File: config.mk
export PLATFORM = asap7
export DESIGN_NAME = hazard_ctrl
export DESIGN_NICKNAME = d
export VERILOG_FILES = /design/src/rtl/hazard_ctrl.sv
export SDC_FILE = /design/constraint.sdc
export NUM_CORES = 1
export LEC_CHECK = 0
export BUFFER_PORTS_ARGS = -buffer_cell BUFx2_ASAP7_75t_R
export CAP_MARGIN = 25
export CORE_MARGIN = 1
export CORE_UTILIZATION = 41
export CORNER = BC
export CTS_CLUSTER_SIZE = 28
export DETAILED_ROUTE_END_ITERATION = 8
export PLACE_DENSITY = 0.83
export SLEW_MARGIN = 40
export SYNTH_ARGS = -nofsm -noshare
export SYNTH_HDL_FRONTEND = slang
export SYNTH_SLANG_ARGS = --single-unit
File: constraint.sdc
# times in ps, capacitances in fF
create_clock -name clk_i -period 230 [get_ports clk_i]
set_input_delay 46 -clock clk_i [delete_from_list [all_inputs] [get_ports clk_i]]
set_output_delay 46 -clock clk_i [all_outputs]
set_load 5 [all_outputs]
File: src/rtl/hazard_ctrl.sv
// ID-stage sequencing: load-use stalls, beq flush, imm select, illegal flag.
// Optional statistics counters enabled by defining HAZARD_STATS_EN.
module hazard_ctrl #(
  parameter int STALL_CYCLES = 1,
  parameter int CNT_W        = 16
) (
  input  logic             clk_i,
  input  logic             rst_i,
  input  logic             start_i,
  input  logic [31:0]      inst_i,
  input  logic             idex_memread_i,
  input  logic [4:0]       idex_rd_i,
  input  logic             branch_taken_i,
  output logic             pc_write_o,
  output logic             ifid_write_o,
  output logic             ifid_flush_o,
  output logic             idex_bubble_o,
  output logic [1:0]       imm_sel_o,
  output logic             illegal_o
`ifdef HAZARD_STATS_EN
  ,
  output logic [CNT_W-1:0] stall_cnt_o,
  output logic [CNT_W-1:0] flush_cnt_o
`endif
);

  localparam logic [6:0] OP_R   = 7'b0110011;
  localparam logic [6:0] OP_I   = 7'b0010011;
  localparam logic [6:0] OP_LD  = 7'b0000011;
  localparam logic [6:0] OP_SD  = 7'b0100011;
  localparam logic [6:0] OP_BEQ = 7'b1100011;

  localparam logic [1:0] IMM_NONE = 2'd0;
  localparam logic [1:0] IMM_I    = 2'd1;
  localparam logic [1:0] IMM_S    = 2'd2;
  localparam logic [1:0] IMM_B    = 2'd3;

  typedef enum logic [1:0] {
    IDLE,
    RUN,
    STALL,
    FLUSH
  } state_t;

  state_t     state_q, state_d;
  logic [1:0] cnt_q, cnt_d;

  logic [6:0] opc;
  logic [4:0] rs1, rs2;
  logic       is_r, is_i, is_ld, is_sd, is_beq;
  logic       use_rs1, use_rs2;
  logic       hazard, legal, ill_set;

  assign opc = inst_i[6:0];
  assign rs1 = inst_i[19:15];
  assign rs2 = inst_i[24:20];

  assign is_r   = (opc == OP_R);
  assign is_i   = (opc == OP_I);
  assign is_ld  = (opc == OP_LD);
  assign is_sd  = (opc == OP_SD);
  assign is_beq = (opc == OP_BEQ);

  assign use_rs1 = is_r | is_i | is_ld | is_sd | is_beq;
  assign use_rs2 = is_r | is_sd | is_beq;

  assign hazard = idex_memread_i && (idex_rd_i != 5'd0) &&
                  ((use_rs1 && (idex_rd_i == rs1)) ||
                   (use_rs2 && (idex_rd_i == rs2)));

  // an all-zero word is the flushed NOP, not an illegal encoding
  assign legal   = use_rs1 || (inst_i == 32'd0);
  assign ill_set = (state_q == RUN) && !hazard && !legal;

  always_comb begin
    imm_sel_o = IMM_NONE;
    unique case (1'b1)
      is_i, is_ld: imm_sel_o = IMM_I;
      is_sd:       imm_sel_o = IMM_S;
      is_beq:      imm_sel_o = IMM_B;
      default:     imm_sel_o = IMM_NONE;
    endcase
  end

  always_comb begin
    pc_write_o    = 1'b0;
    ifid_write_o  = 1'b0;
    ifid_flush_o  = 1'b0;
    idex_bubble_o = 1'b1;
    state_d       = state_q;
    cnt_d         = cnt_q;
    unique case (state_q)
      IDLE: begin
        state_d = RUN;
      end
      RUN: begin
        if (hazard) begin
          if (STALL_CYCLES > 1) begin
            cnt_d   = 2'(STALL_CYCLES - 1);
            state_d = STALL;
          end
        end else if (is_beq && branch_taken_i) begin
          pc_write_o    = 1'b1;
          ifid_write_o  = 1'b1;
          ifid_flush_o  = 1'b1;
          idex_bubble_o = 1'b0;
          state_d       = FLUSH;
        end else begin
          pc_write_o    = 1'b1;
          ifid_write_o  = 1'b1;
          idex_bubble_o = 1'b0;
        end
      end
      STALL: begin
        cnt_d = cnt_q - 2'd1;
        if (cnt_q == 2'd1) state_d = RUN;
      end
      FLUSH: begin
        pc_write_o    = 1'b1;
        ifid_write_o  = 1'b1;
        idex_bubble_o = 1'b0;
        state_d       = RUN;
      end
      default: state_d = IDLE;
    endcase
    // dropping run enable wins over everything and aborts a stall
    if (!start_i) begin
      state_d = IDLE;
      cnt_d   = 2'd0;
    end
  end

  always_ff @(posedge clk_i or negedge rst_i) begin
    if (!rst_i) begin
      state_q   <= IDLE;
      cnt_q     <= 2'd0;
      illegal_o <= 1'b0;
    end else begin
      state_q <= state_d;
      cnt_q   <= cnt_d;
      if (ill_set) illegal_o <= 1'b1;
    end
  end

`ifdef HAZARD_STATS_EN
  logic stall_inc, flush_inc;

  assign stall_inc = !pc_write_o &&
                     ((state_q == RUN) || (state_q == STALL));
  assign flush_inc = ifid_flush_o;

  always_ff @(posedge clk_i or negedge rst_i) begin
    if (!rst_i) begin
      stall_cnt_o <= '0;
      flush_cnt_o <= '0;
    end else begin
      if (stall_inc && (stall_cnt_o != '1))
        stall_cnt_o <= stall_cnt_o + 1'b1;
      if (flush_inc && (flush_cnt_o != '1))
        flush_cnt_o <= flush_cnt_o + 1'b1;
    end
  end
`endif

endmodule

==> impl_metrics.csv <==
group,metric,value,unit
power_and_ir_drop,ir_worst_vdd,5.45,mV
logic_synthesis,synth_comb_area_leader,"simple AND/OR/NAND/NOR gates",
worst_setup_path,path_class,"in -> out",
grt,grt_pass1_wl,359,um
worst_setup_path,start_kind,"input port",
logic_synthesis,synth.top_cells.by_area,"DFFASRHQNx1 (23%), XNOR2x2 (22%), OR4x1 (6.3%)",
logic_synthesis,async_flop_share,100,%
power_and_ir_drop,leakagePower,7.79,nW
timing,tightest_slew,46.3,ps
logic_synthesis,ys.flop_type,"DFFASRHQNx1",
logic_synthesis,ys_seq_elements,5,
logic_synthesis,yosysWarningCount,1,
logic_synthesis,synth_fa_ha_area_share,0,%
floorplanning,io_pins,49,
logic_synthesis,netlist_area,8.14,um2
logic_synthesis,synth-seq-area-share,23.3,%
detailed_routing,dr.pass1.iters,2,
worst_setup_path,cp_max_fo,3,
place,placed_cell_area,12.7,um2
logic_synthesis,ys_types,21,
detailed_routing,topRoutingLayerUsed,"M5",
timing,whs,12.6,ps
power_and_ir_drop,powerDensity,9750,nW/um2
floorplanning,initial_core_util,42.5,%
timing,clock_skew,1.49,ps
place,gp_congestion,0.512,
timing,clock.fmax,4500,MHz
clocking,ctsHoldBuffers,0,
timing,hold_violations,0,
final_layout,antenna_cells,0,
place,dp.cells,148,
final_layout,fin_nets,163,
logic_synthesis,syn_inst,65,
timing,fin_setup_tns,0,ps
floorplanning,die_y,6.45,um
final_layout,area_growth,61.5,%
clocking,clock_latency,27,ps
timing,slew_violations,0,
worst_setup_path,cp_slowest_cell,"AND5x1",
detailed_routing,drc_errors,0,
grt,first_global_vias,948,
grt,grt_max_degree,7,
clocking,numCtsBuffers,3,
detailed_routing,wl_m4,38,um
detailed_routing,ant_nets,0,
worst_setup_path,crit_path_cell_trace,"BUFx2 -> XNOR2x2 -> AND5x1 -> AO21x1 -> AND2x2 -> AO21x1 -> BUFx2",
worst_hold_path,hold_class,"in -> async",
clocking,tritoncts,"built",
final_layout,layout.cells.non_filler,152,
timing,post-route-min-period,222,ps
timing,relSlewSlack,85.5,%
clocking,cts_root_buffer,"BUFx2",
timing,setup_violations,0,
worst_setup_path,max_stage_delay,29,ps
detailed_routing,wl_per_cell,1.39,um
floorplanning,fp.dieArea,41.7,um2
floorplanning,rows,16,
clocking,cts_setup_buffers,0,
clocking,cts-resized-gates,0,
final_layout,n_fill_cell,106,
power_and_ir_drop,p_sw,0.0000331,W
floorplanning,core-area,19.1,um2
detailed_routing,via_per_inst,5.41,
logic_synthesis,synth-compound-area-share,14.0,%
timing,rsz0062_at_grt,"no",
job,cap_violations,0,
logic_synthesis,yosys.area_share.simple,34.9,%
clocking,htree_levels,1,
detailed_routing,via_count,822,
logic_synthesis,yosysTopAreaCellShare,23.3,%
outcome,status,"finished, final reports clean",
place,hpwl,205,um
power_and_ir_drop,power.clock.fraction,47.9,%
detailed_routing,wl_m2,61,um
worst_setup_path,cp.arrival,176,ps
clocking,clkSinkCount,5,
final_layout,drive_above_1_share,61.7,%
grt,grt_use_total,6.70,%
final_layout,fin_area,13.1,um2
final_layout,multiInputGateArea,5.74,um2
worst_setup_path,cp.required,184,ps
clocking,clk_pin_slew,10,ps
final_layout,ff_latch_area,1.90,um2
clocking,cts_buffer_depth,2,
logic_synthesis,syn_area_per_cell,0.125,um2
floorplanning,fp.dieW,6.45,um
logic_synthesis,synth_xor_area_share,21.7,%
power_and_ir_drop,pwr-share-seq,17.6,%
detailed_routing,wl_m3,96,um
power_and_ir_drop,p_int,0.0000950,W
logic_synthesis,synth.largest_area_cell,"DFFASRHQNx1",
power_and_ir_drop,p_sw_share,25.8,%
place,port_buffers,48,
detailed_routing,drtIter0Drc,11,
timing,fin_crit_sh,96.7,%
detailed_routing,wl,211,um
grt,grt_remaining_overflow,0,
power_and_ir_drop,power_frac_comb,34.5,%
power_and_ir_drop,p_total,0.000128,W
worst_setup_path,endpoint_kind,"primary output",
-- worst paths after layout --
kind	slack [ps]	endpoint	cells past startpoint	from
setup reg to reg	88	cnt_q[1]$_DFFE_PN0P_	4	state_q[1]$_DFFE_PN0P_
hold / removal	13	cnt_q[0]$_DFFE_PN0P_	1	rst_i
max in group asynchronous	206	illegal_o$_DFFE_PN0P_	1	rst_i
hold reg to reg	48	illegal_o$_DFFE_PN0P_	2	illegal_o$_DFFE_PN0P_
setup / recovery	8	idex_bubble_o	7	idex_rd_i[2]
min in group clk_i	34	cnt_q[0]$_DFFE_PN0P_	2	start_i
-- power groups by stage --
| stage | clock network, W | logic, W | registers, W |
|---|---|---|---|
| 2_1_floorplan | 0 | 0.0000218 | 0.0000223 |
| 3_3_place_gp | 0 | 0.0000437 | 0.0000230 |
| 4_1_cts | 0.0000617 | 0.0000442 | 0.0000226 |
| 5_1_grt | 0.0000639 | 0.0000459 | 0.0000226 |
| 3_5_place_dp | 0 | 0.0000442 | 0.0000230 |
| 6_report | 0.0000614 | 0.0000441 | 0.0000226 |
-- synth_stat cells, types with 2 or more instances --
| library cell | count |
|---|---|
| XNOR2x2 | 11 |
| DFFASRHQNx1 | 5 |
| AND4x1 | 2 |
| OR3x1 | 2 |
| AND2x2 | 5 |
| NOR2x1 | 3 |
| BUFx2 | 2 |
| INVx1 | 7 |
| NOR3x1 | 2 |
| AND3x1 | 3 |
| OA21x2 | 3 |
| OR4x1 | 5 |
| AO21x1 | 3 |
| OR5x1 | 4 |
| AOI21x1 | 2 |
-- logic make-up after synthesis --
| logic type | Yosys count |
|---|---|
| simple gates | 28 |
| compound gates | 11 |
| xor+xnor | 11 |
| buf+inv | 9 |
| flops | 5 |
| other cells | 1 |
-- per-stage QoR --
stage / util (%) / worst slack (ps)
3_3_place_gp: 66.3 / 8.43
5_1_grt: 68.7 / 4.01
6_report: 68.7 / 7.59
3_5_place_dp: 66.3 / 7.43
4_1_cts: 68.7 / 7.43
2_1_floorplan: - / 11.6
-- layout by cell type (no fill, tap or decap), drive strengths merged --
master     synthesis  final
AND4               2      2
DFFASRHQN          5      5
AO32               1      1
NAND2              1      1
INV                7      7
AND3               3      3
NOR3               2      2
AO21               4      4
NOR2               3      3
OR4                5      5
OA21               3      3
AOI21              2      2
BUF                2     53
OR3                2      2
OR5                4      4
AND2               5      5
XNOR2             11     11
OA211              1      1
TIEHI              1      5
AND5               1      1
-- flip-flops by register name (all words and copies together) (netlist names) --
name	flops
illegal_o	1
cnt_q	2
state_q	2
-- worst max-delay path, delay by kind of cell --
kind | cells | cell delay (ps)
buf+inv | 2 | 33
simple gates | 2 | 47
compound gates | 2 | 29
xor+xnor | 1 | 21
-- area by class of cell --
type	instances	area share, %
Inverter	7	2.33
Clock buffer	4	3.44
Multi-Input combinational cell	50	43.7
Tap cell	32	7.10
Timing Repair Buffer	49	27.3
Sequential cell	5	14.4
Tie cell	5	1.66
-- metal layers --
layer	vias up	global-route usage, %
M7	-	0
M6	0	0
M5	0	3.62
M4	22	6.06
M3	75	13.3
M2	386	10.2
M1	339	-
No activity file was read; power rests on OpenSTA's default activity.
